==> src/rtl/qam_symbol_sched.sv <==
// rtl/qam_symbol_sched.sv - 4-QAM frame scheduler: PREAMBLE/PAYLOAD/GAP sequencing,
// carrier phase counter and upstream symbol handshake.
module qam_symbol_sched #(
  parameter int SPS     = 128,
  parameter int PRE_LEN = 8,
  parameter int PAY_LEN = 32,
  parameter int GAP_LEN = 16
) (
  input  logic       clk,
  input  logic       reset,
  input  logic       enable,
  input  logic [1:0] sym_in,
  input  logic       sym_valid,
  output logic       sym_ready,
  output logic [6:0] phase_addr,
  output logic [1:0] sym_out,
  output logic       carrier_on,
  output logic       sym_start,
  output logic       frame_start,
  output logic       busy,
  output logic [7:0] underrun_cnt
);

  localparam logic [1:0] S_IDLE = 2'd0;
  localparam logic [1:0] S_PRE  = 2'd1;
  localparam logic [1:0] S_PAY  = 2'd2;
  localparam logic [1:0] S_GAP  = 2'd3;

  localparam logic [6:0]  PH_LAST  = 7'(SPS - 1);
  localparam logic [15:0] PRE_LAST = 16'(PRE_LEN - 1);
  localparam logic [15:0] PAY_LAST = 16'(PAY_LEN - 1);
  localparam logic [15:0] GAP_LAST = 16'(GAP_LEN - 1);

  logic [1:0]  state;
  logic [1:0]  state_nx;
  logic [15:0] idx;
  logic [15:0] idx_nx;
  logic        boundary;
  logic        last_idx;

  assign boundary = (state != S_IDLE) && (phase_addr == PH_LAST);
  assign busy     = (state != S_IDLE);

  always_comb begin
    last_idx = 1'b0;
    case (state)
      S_PRE:   last_idx = (idx == PRE_LAST);
      S_PAY:   last_idx = (idx == PAY_LAST);
      S_GAP:   last_idx = (idx == GAP_LAST);
      default: last_idx = 1'b0;
    endcase
  end

  always_comb begin
    state_nx = state;
    idx_nx   = idx;
    if (boundary) begin
      if (last_idx) begin
        idx_nx = 16'd0;
        case (state)
          S_PRE:   state_nx = S_PAY;
          S_PAY:   state_nx = S_GAP;
          S_GAP:   state_nx = enable ? S_PRE : S_IDLE;
          default: state_nx = S_IDLE;
        endcase
      end else begin
        idx_nx = idx + 16'd1;
      end
    end
  end

  // Ready only on the boundary that opens a payload symbol; never looks at sym_valid.
  assign sym_ready = !reset && boundary && (state_nx == S_PAY);

  always_ff @(posedge clk) begin
    if (reset) begin
      state        <= S_IDLE;
      idx          <= 16'd0;
      phase_addr   <= 7'd0;
      sym_out      <= 2'b00;
      carrier_on   <= 1'b0;
      sym_start    <= 1'b0;
      frame_start  <= 1'b0;
      underrun_cnt <= 8'd0;
    end else begin
      sym_start   <= 1'b0;
      frame_start <= 1'b0;
      state       <= state_nx;
      idx         <= idx_nx;
      if (state == S_IDLE) begin
        phase_addr <= 7'd0;
        carrier_on <= 1'b0;
        sym_out    <= 2'b00;
        if (enable) begin
          state       <= S_PRE;
          idx         <= 16'd0;
          sym_start   <= 1'b1;
          frame_start <= 1'b1;
          carrier_on  <= 1'b1;
        end
      end else begin
        phase_addr <= boundary ? 7'd0 : phase_addr + 7'd1;
        if (boundary) begin
          case (state_nx)
            S_PRE: begin
              sym_start   <= 1'b1;
              frame_start <= (state == S_GAP);
              sym_out     <= {idx_nx[0], idx_nx[0]};
              carrier_on  <= 1'b1;
            end
            S_PAY: begin
              sym_start <= 1'b1;
              if (sym_valid) begin
                sym_out    <= sym_in;
                carrier_on <= 1'b1;
              end else begin
                // Missed slot is transmitted as silence; the frame keeps its length.
                sym_out    <= 2'b00;
                carrier_on <= 1'b0;
                if (underrun_cnt != 8'hff) underrun_cnt <= underrun_cnt + 8'd1;
              end
            end
            S_GAP: begin
              sym_start  <= 1'b1;
              sym_out    <= 2'b00;
              carrier_on <= 1'b0;
            end
            default: begin
              sym_out    <= 2'b00;
              carrier_on <= 1'b0;
            end
          endcase
        end
      end
    end
  end

endmodule

==> config.mk <==
export PLATFORM = asap7
export DESIGN_NAME = qam_symbol_sched
export DESIGN_NICKNAME = d
export VERILOG_FILES = /design/src/rtl/qam_symbol_sched.sv
export SDC_FILE = /design/constraint.sdc
export NUM_CORES = 1
export LEC_CHECK = 0
export ABC_AREA = 1
export BUFFER_PORTS_ARGS = -buffer_cell BUFx2_ASAP7_75t_R
export CAP_MARGIN = 40
export CORE_UTILIZATION = 45
export CORNER = BC
export CTS_CLUSTER_SIZE = 40
export DETAILED_ROUTE_END_ITERATION = 8
export PLACE_DENSITY = 0.68
export SYNTH_ARGS = -nofsm -noshare
export SYNTH_HDL_FRONTEND = slang
export SYNTH_SLANG_ARGS = --single-unit
==> constraint.sdc <==
# times in ps, capacitances in fF
create_clock -name clk -period 280 [get_ports clk]
set_input_delay 56 -clock clk [delete_from_list [all_inputs] [get_ports clk]]
set_output_delay 56 -clock clk [all_outputs]
set_load 5 [all_outputs]
==> results.ini, run 1 <==
[timing]
timing.final.ws_setup_ps=-12.5
worstMarginPinSlew_ps=69.8
slew_headroom_pct=78.2
post-route-period-util_pct=104
fin_crit_ps=293
slew_violations=0
finalSetupTns_ps=-12.5
rsz0062_at_grt=true
fmax_mhz=3420
hold_viol_final=0
finalSetupViolCount=1
hold_ws_ps=29.6
fin_skew_ps=4.10

[yosys]
synth_xor_area_share_pct=3.20
syn_nets=297
ys_warn_count=1
netlist_instances=291
synth_fa_ha_area_share_pct=0
synthSimpleGateAreaFrac_pct=38.9
netlist_area_sq_um=35.1
synth.distinct_cells=30
synth_comb_area_leader=simple AND/OR/NAND/NOR gates
ys_seq_area_share_pct=31.6
avgSynthCellArea_sq_um=0.120
synth_compound_area_share_pct=17.1
synth_seq_cells=38

[worst_setup_path]
cp_top_family=simple AND/OR/NAND/NOR gates
required_ps=224
path_cells=NOR2x1 -> NAND2x1 -> BUFx3 -> NOR3x1 -> NAND2x1 -> OAI21x1 -> NAND2x2 -> NOR3x2 -> NAND2x2 -> INVx2 -> BUFx6f
critPathCaptureType=primary output
r2r_end=underrun_cnt[1]$_SDFFE_PP0P_
crit_arrival_ps=237
slowest_stage=DFFHQNx1
cpPeakStageDelay_ps=49
worstRegToRegCells=11
cp_num_buf_inv=3
worstSetupPathType=flip-flop to primary output
cp_max_fo=4
r2r-start=phase_addr[5]$_SDFF_PP0_
worstSetupStartpointType=flip-flop
rrSetupSlack_ps=33

[power_and_ir_drop]
power.leakage_nw=28.5
p_int_mw=0.284
ir_drop_mv=2.41
seqPwrFrac_pct=54.5
combPwrFrac_pct=11.4
power_density_mw_per_mm2=9060
p_sw_mw=0.0979
pwr-share-clk_pct=34.1
switching_share_pct=25.6

[cells_and_area]
fin_area_sq_um=42.2
n_antenna_cell=0
final_cell_mix=INVx1, NAND2x1, DFFHQNx1, BUFx3, NOR2x1
finish.utilization_pct=55.8
layout.nets=358
drive_gt1_share_pct=35.7
mostFrequentLayoutCell=INVx1
area_growth_pct=20.3

[clock_network]
cts_tree=done
htreeDepth=2
cts_buffers=5
clock-sinks=38
hold_buffers=0
clockBufferDepth=2
clkLatencyLatePin_ps=39
clk_pin_slew_ps=26
root_buffer=BUFx2

[floorplan]
die-area_sq_um=117
fp.dieW_um=10.8
initial_core_util_pct=46.4
fp.dieH_um=10.8
ios=28
core-area_sq_um=75.6
row_count=32

[grt]
grt_start_max_net_pins=16
grt_pass1_vias=2286
grt_pass1_wl_um=959
grt.total_usage_pct=6.35
overflow=0

[hold_path]
hold_path_depth=3
hold_path.class=primary input to flip-flop
hold_start=sym_in[0]
min_to=sym_out[0]$_SDFFE_PP0P_

[route]
wl_um=556
drtIter0Drc=34
routedWlPerCell_um=1.33
dr.pass1.iters=4
m4_length_um=41
ant_nets=0
via_count=2411
vias_per_cell=5.78
m2_length_um=228
route.detailed.drc=0
wl_m3_um=271

[run]
drv_cap=0

[placement]
placed_cell_area_sq_um=39.5
io_buffers=27
dp_hpwl_um=434
gp_congestion=0.535
pre_cts_slack_ps=11.9

[status]
violations=negative setup slack
status=finished, violations left

[cells by family (layout without fill, tap and decap cells)]
kind of cell    count (synthesis)  count (layout)
compound gates                 54              54
buf+inv                        60             122
xor+xnor                        7               7
flops                          38              38
simple gates                  132             132
[power by group through the flow]
stage / Sequential (mW) / Combinational, mW / Clock [mW]
3_3_place_gp: 0.217 / 0.0409 / 0
3_5_place_dp: 0.217 / 0.0409 / 0
5_1_grt: 0.209 / 0.0454 / 0.138
6_report: 0.208 / 0.0435 / 0.130
2_1_floorplan: 0.215 / 0.0360 / 0
4_1_cts: 0.208 / 0.0439 / 0.133
[final cells by class]
type / count / area, sq um
inverter: 52 / 2.41
clock buffer: 8 / 0.787
fill: 393 / 33.4
timing repair buffer: 62 / 5.10
multi-input combinational: 193 / 20.9
tap: 64 / 1.87
sequential: 38 / 11.1
[worst max path at each step]
stage / from / endpoint / slack, ps / cells past startpoint
after floorplan: phase_addr[0]$_SDFF_PP0_ / sym_ready / 0.6 / 10
after global placement: state[1]$_SDFF_PP0_ / sym_ready / 12 / 10
after global routing: idx[0]$_SDFF_PP0_ / sym_ready / -24 / 10
after detailed placement: state[1]$_SDFF_PP0_ / sym_ready / 12 / 10
after CTS: idx[0]$_SDFF_PP0_ / sym_ready / -14 / 11
final: idx[0]$_SDFF_PP0_ / sym_ready / -13 / 11
[synthesized netlist by cell type, drive strengths merged]
| cell | instances | share of area [%] |
|---|---|---|
| AND3 | 17 | 4.2 |
| XOR2 | 7 | 3.2 |
| OAI22 | 1 | 0.42 |
| AND2 | 12 | 3.0 |
| OR5 | 1 | 0.33 |
| DFFHQN | 38 | 32 |
| BUF | 8 | 2.3 |
| NAND3 | 13 | 5.9 |
| OA22 | 1 | 0.42 |
| AOI21 | 14 | 4.7 |
| NOR2 | 37 | 9.6 |
| OAI21 | 12 | 4.0 |
| AND4 | 2 | 0.58 |
| NOR3 | 6 | 3.5 |
| NAND2 | 42 | 11 |
| OA21 | 16 | 4.7 |
| AOI211 | 2 | 1.0 |
| INV | 52 | 6.8 |
| AO21 | 8 | 2.0 |
| OR4 | 2 | 0.62 |
[stage by stage]
step | total power, mW | std cells
after floorplan | 0.251 | 291
after global placement | 0.258 | 390
after detailed placement | 0.258 | 390
after CTS | 0.385 | 414
after global routing | 0.392 | 417
final | 0.382 | 417
[state kept, by name, indices dropped and copies added (netlist names)]
register,flops
state,2
idx,16
frame_start,1
sym_out,2
underrun_cnt,8
sym_start,1
phase_addr,7
carrier_on,1
[worst register-to-register path, stage by stage, from the launching register on]
cell and delay (ps):
DFFHQNx1 44, NOR2x1 15, NAND2x1 18, NOR2x2 15, NAND2x2 20, INVx2 10
BUFx3 20, NAND2x1 16, AOI21x1 12, NAND3x1 38, OAI21x1 17, AOI21x1 10
[routing by layer]
layer | GRT usage (%) | up-vias | share of wire (%)
M1 | - | 1037 | -
M2 | 14.7 | 1264 | 41
M3 | 12.3 | 89 | 49
M4 | 2.09 | 21 | 7.4
M5 | 1.84 | 0 | 2.7
M6 | 0 | 0 | 0
M7 | 0 | - | 0
[timing repair]
item                                    4_1_cts  5_1_grt
cloned                                        0        0
endpoints found under the setup margin        1        1
pin swaps                                    16        7
setup buffers                                16        3
gates resized for setup                       8        0
No activity file was read; power rests on OpenSTA's default activity.
==> inputs of run 2 (changes only) <==
CORE_MARGIN = 2   (was unset)
PLACE_DENSITY = unset   (was 0.68)
PLACE_DENSITY_LB_ADDON = 0.2   (was unset)
==> results.ini, run 2 (same netlist as run 1, synthesis figures left out) <==
[status]
violations=negative setup slack
status=finished, violations left

[floorplan]
fp.dieW_um=12.8
fp.dieH_um=12.8
die-area_sq_um=165
row_count=32
ios=28
core-area_sq_um=75.6
initial_core_util_pct=46.4

[route]
routedWlPerCell_um=1.47
wl_um=628
m2_length_um=263
route.detailed.drc=0
dr.pass1.iters=2
vias_per_cell=5.69
ant_nets=0
wl_m3_um=312
drtIter0Drc=42
m4_length_um=37
via_count=2431

[cells_and_area]
layout.nets=370
mostFrequentLayoutCell=INVx1
area_growth_pct=23.3
top_regs=idx: 16 flops, underrun_cnt: 8 flops, phase_addr: 7 flops
n_antenna_cell=0
final_cell_mix=INVx1, BUFx3, NAND2x1
regMostFlops=idx
drive_gt1_share_pct=38.3
largest_register_ffs=16
fin_area_sq_um=43.2
finish.utilization_pct=57.2

[timing]
post-route-period-util_pct=106
slew_headroom_pct=79.0
fin_crit_ps=296
slew_violations=0
fmax_mhz=3380
hold_viol_final=0
timing.final.ws_setup_ps=-16.2
finalSetupTns_ps=-16.2
worstMarginPinSlew_ps=67.2
finalSetupViolCount=1
rsz0062_at_grt=true
hold_ws_ps=30.2
fin_skew_ps=3.32

[clock_network]
cts_tree=done
clkLatencyLatePin_ps=39
clockBufferDepth=2
cts_buffers=5
clk_pin_slew_ps=24
root_buffer=BUFx2
clock-sinks=38
htreeDepth=2
hold_buffers=0

[power_and_ir_drop]
power_mw=0.350
ir_drop_mv=1.91
power_density_mw_per_mm2=8090
power.leakage_nw=30.5

[grt]
overflow=0
grt_pass1_wl_mm=1.03
grt.total_usage_pct=4.73
grt_start_max_net_pins=16
grt_pass1_vias=2285

[hold_path]
hold_path.class=primary input to flip-flop
hold_path_depth=3
min_to=sym_out[1]$_SDFFE_PP0P_
hold_start=sym_in[1]

[worst_setup_path]
worstRegToRegCells=11
rrSetupSlack_ps=29
crit_arrival_ps=240
r2r-start=state[1]$_SDFF_PP0_
worstSetupStartpointType=flip-flop
cp_max_fo=3
r2r_end=underrun_cnt[1]$_SDFFE_PP0P_
worstSetupPathType=flip-flop to primary output
critPathCaptureType=primary output
required_ps=224

[run]
drv_cap=0

[placement]
gp_congestion=0.563
io_buffers=27
dp_hpwl_um=479
placed_cell_area_sq_um=39.7

==> run 2: cell types whose count changed in the layout (fill, tap and decap cells not counted), sizes merged <==
cell	before	now
BUF	70	80
==> run 2: what timing repair did <==
| item | 4_1_cts | 5_1_grt |
|---|---|---|
| pin swaps | 10 | 9 |
| setup endpoints to repair | 1 | 1 |
| setup buffers | 19 | 10 |
| gates resized for setup | 10 | 2 |
==> run 2: where the power goes <==
part	total (mW)	switching [mW]	internal (mW)
Combinational	0.0455	0.0279	0.0176
Sequential	0.208	0.00198	0.206
Clock	0.0965	0.0637	0.0328
==> run 2: cell type report <==
cell class | count | area [sq um]
fill | 435 | 32.3
multi-input combinational | 193 | 21.1
sequential | 38 | 11.1
timing repair buffer | 74 | 6.27
inverter | 52 | 2.41
tap | 64 | 1.87
clock buffer | 6 | 0.481
==> run 2: routing by layer <==
| layer | GRT usage (%) | part of all wire, % | up-vias |
|---|---|---|---|
| M1 | - | - | 1058 |
| M2 | 10.7 | 42 | 1274 |
| M3 | 9.38 | 50 | 78 |
| M4 | 1.59 | 5.9 | 21 |
| M5 | 1.21 | 2.4 | 0 |
| M6 | 0 | 0 | 0 |
| M7 | 0 | 0 | - |
==> run 2: worst max path at each step <==
stage               cells after the start  slack (ps)   endpoint                startpoint
finish                                 11         -16  sym_ready       state[1]$_SDFF_PP0_
global route                           10         -26  sym_ready       state[0]$_SDFF_PP0_
CTS                                    11         -17  sym_ready       state[1]$_SDFF_PP0_
detailed placement                     11           9  sym_ready       state[1]$_SDFF_PP0_
global placement                       11          10  sym_ready       state[1]$_SDFF_PP0_
floorplan                              10         0.6  sym_ready  phase_addr[0]$_SDFF_PP0_
==> run 2: through the flow <==
step / setup slack, ps / instances
CTS: -16.7 / 417
global placement: 10.4 / 392
floorplan: 0.612 / 291
global route: -26.1 / 427
detailed placement: 8.72 / 392
finish: -16.2 / 427
==> run 2: critical path, stage by stage (launching register included) <==
cell and delay [ps]:
DFFHQNx2 54, BUFx6f 18, NOR2x2 7, NOR3x1 14
NAND2x2 15, BUFx6f 15, NOR3x2 10, OAI21x1 19
NOR3x2 14, NAND2x2 13, INVx2 6, BUFx6f 14
==> inputs of run 3 (changes only) <==
ABC_AREA = 0   (was 1)
==> results.ini, run 3 <==
[timing]
fmax_mhz=3630
hold_viol_final=0
slew_headroom_pct=82.7
timing.final.ws_setup_ps=4.65
rsz0062_at_grt=true
post-route-period-util_pct=98.3
fin_crit_ps=275
worstMarginPinSlew_ps=55.4
finalSetupViolCount=0
fin_skew_ps=4.97
slew_violations=0
finalSetupTns_ps=0

[yosys]
synth_seq_cells=38
ys_top_cells_by_count=DFFHQNx1, AND3x1, INVx1
syn_nets=228
yosysTopAreaCell=DFFHQNx1
yosysMostFrequentCell=DFFHQNx1
synth-main-ff-cell=DFFHQNx1
synth.distinct_cells=29
netlist_area_sq_um=28.2
ys_async_sr_fraction_pct=0
synth_top_area_share_pct=39.3
ys_seq_area_share_pct=39.3
synth.area.top_cells=DFFHQNx1, AND3x1, NAND2x1
avgSynthCellArea_sq_um=0.127
netlist_instances=222
ys_warn_count=1

[worst_setup_path]
slowest_stage=DFFHQNx1
crit_arrival_ps=219
worstSetupStartpointType=flip-flop
r2r-start=phase_addr[3]$_SDFF_PP0_
worstRegToRegCells=7
critPathLaunch=state[0]$_SDFF_PP0_
worstSetupPathType=flip-flop to primary output
path_cells=NAND2x1 -> AND5x1 -> AND5x2 -> AO21x2 -> AOI211x1 -> BUFx3
cp_max_fo=3
required_ps=224
r2r_end=idx[5]$_SDFF_PP0_
critPathCapture=sym_ready
cpPeakStageDelay_ps=44
critPathCaptureType=primary output
rrSetupSlack_ps=23

[floorplan]
fp.dieH_um=11.9
row_count=28
ios=28
initial_core_util_pct=47.6
fp.dieW_um=11.9
core-area_sq_um=59.2
die-area_sq_um=142

[clock_network]
clk_pin_slew_ps=30
clockBufferDepth=2
clkLatencyLatePin_ps=42
hold_buffers=0
root_buffer=BUFx2
cts_tree=done
post_cts.repair.setup_buffers=0
clock-sinks=38
cts_buffers=5
htreeDepth=2

[grt]
grt_start_max_net_pins=14
grt.total_usage_pct=4.48
grt_pass1_wl_um=831
overflow=0
grt_pass1_vias=1852

[cells_and_area]
n_antenna_cell=0
mostFrequentLayoutCell=DFFHQNx1
area_growth_pct=15.5
fin_area_sq_um=32.5
top_regs=idx: 16 flops, underrun_cnt: 8 flops, phase_addr: 7 flops
finish.utilization_pct=55.0
drive_gt1_share_pct=31.6
final_cell_mix=DFFHQNx1, BUFx2, INVx1, AND3x1, NAND2x1
layout.nets=261
regMostFlops=idx
fillers=323
largest_register_ffs=16

[run]
drv_cap=0

[route]
m2_length_um=213
route.detailed.drc=0
vias_per_cell=6.17
via_count=1924
drtIter0Drc=43
wl_m3_um=239
wl_um=505
m4_length_um=30
dr.pass1.iters=4
routedWlPerCell_um=1.62
ant_nets=0

[placement]
dp_hpwl_um=389
io_buffers=27
pre_cts_slack_ps=21.2
gp_congestion=0.537
placed_cell_area_sq_um=31.7

[hold_path]
hold_path.class=primary input to flip-flop

[power_and_ir_drop]
ir_drop_mv=2.10
power.leakage_nw=20.5
power_mw=0.346
power_density_mw_per_mm2=10700

[status]
status=complete, no violations

run 3: cell count changes after synthesis, moves of 7 or more:
cell	before	now
NOR2x1	35	8
INVx1	47	28
NAND2x1	38	21
OA21x2	16	0
OR3x1	0	15
AOI21x1	14	2
NAND3x1	13	1
AND3x1	17	28
OAI21x1	12	4
OR2x2	0	7
run 3: per-layer routing:
metal	GRT usage [%]	share of wire [%]	vias to the layer above
M5	1.68	4.2	0
M4	1.44	5.9	25
M3	8.87	47	68
M2	9.73	42	1009
M1	-	-	822
M7	0	0	-
M6	0	0	0
run 3: how the worst min path moves through the flow:
stage                                  from                      endpoint  slack [ps]  cells past startpoint
5_1_grt                               reset  underrun_cnt[7]$_SDFFE_PP0P_          26                      2
2_1_floorplan  underrun_cnt[7]$_SDFFE_PP0P_  underrun_cnt[7]$_SDFFE_PP0P_          37                      1
4_1_cts                               reset  underrun_cnt[7]$_SDFFE_PP0P_          26                      2
3_5_place_dp   underrun_cnt[7]$_SDFFE_PP0P_  underrun_cnt[7]$_SDFFE_PP0P_          39                      1
3_3_place_gp   underrun_cnt[7]$_SDFFE_PP0P_  underrun_cnt[7]$_SDFFE_PP0P_          39                      1
6_report                              reset  underrun_cnt[7]$_SDFFE_PP0P_          28                      2
run 3: critical path: cells and delay by family, from the launching register on:
family	cells	cell delay (ps)
AOI/OAI and AO/OA	2	34
buffers and inverters	1	21
DFF	1	44
and+or+nand+nor	3	78
run 3: through the flow:
| stage | hold WS (ps) | cells |
|---|---|---|
| final | 27.6 | 312 |
| after detailed placement | 39.0 | 304 |
| after floorplan | 37.2 | 222 |
| after global routing | 26.1 | 312 |
| after global placement | 38.6 | 304 |
| after CTS | 26.4 | 312 |
run 3: logic make-up (layout without fill, tap and decap cells):
logic type             after synthesis  after routing  share of synthesized area, %
AND/OR/NAND/NOR                    109            109                          36.0
flip-flops                          38             38                          39.3
buffers and inverters               36             70                          6.83
AO/OA/AOI/OAI                       29             29                          12.1
XOR/XNOR                            10             10                          5.69
run 3: what timing repair did:
item	in CTS	in global routing
pin swaps	0	3
resized for setup	2	3
endpoints found under the setup margin	1	1
run 3: cell type report:
type / instances / area (sq um) / area share (%)
Inverter: 28 / 1.22 / 3.77
Tap cell: 56 / 1.63 / 5.02
Multi-Input combinational cell: 148 / 15.4 / 47.3
Timing Repair Buffer: 34 / 2.60 / 7.98
Clock inverter: 3 / 0.248 / 0.762
Clock buffer: 5 / 0.365 / 1.12
Sequential cell: 38 / 11.1 / 34.1
run 3: power breakdown:
group | leakage (nW) | internal [mW] | total [mW] | switching [mW]
Sequential | 6.25 | 0.206 | 0.207 | 0.00103
Clock | 0.397 | 0.0315 | 0.108 | 0.0769
Combinational | 13.8 | 0.0127 | 0.0311 | 0.0184
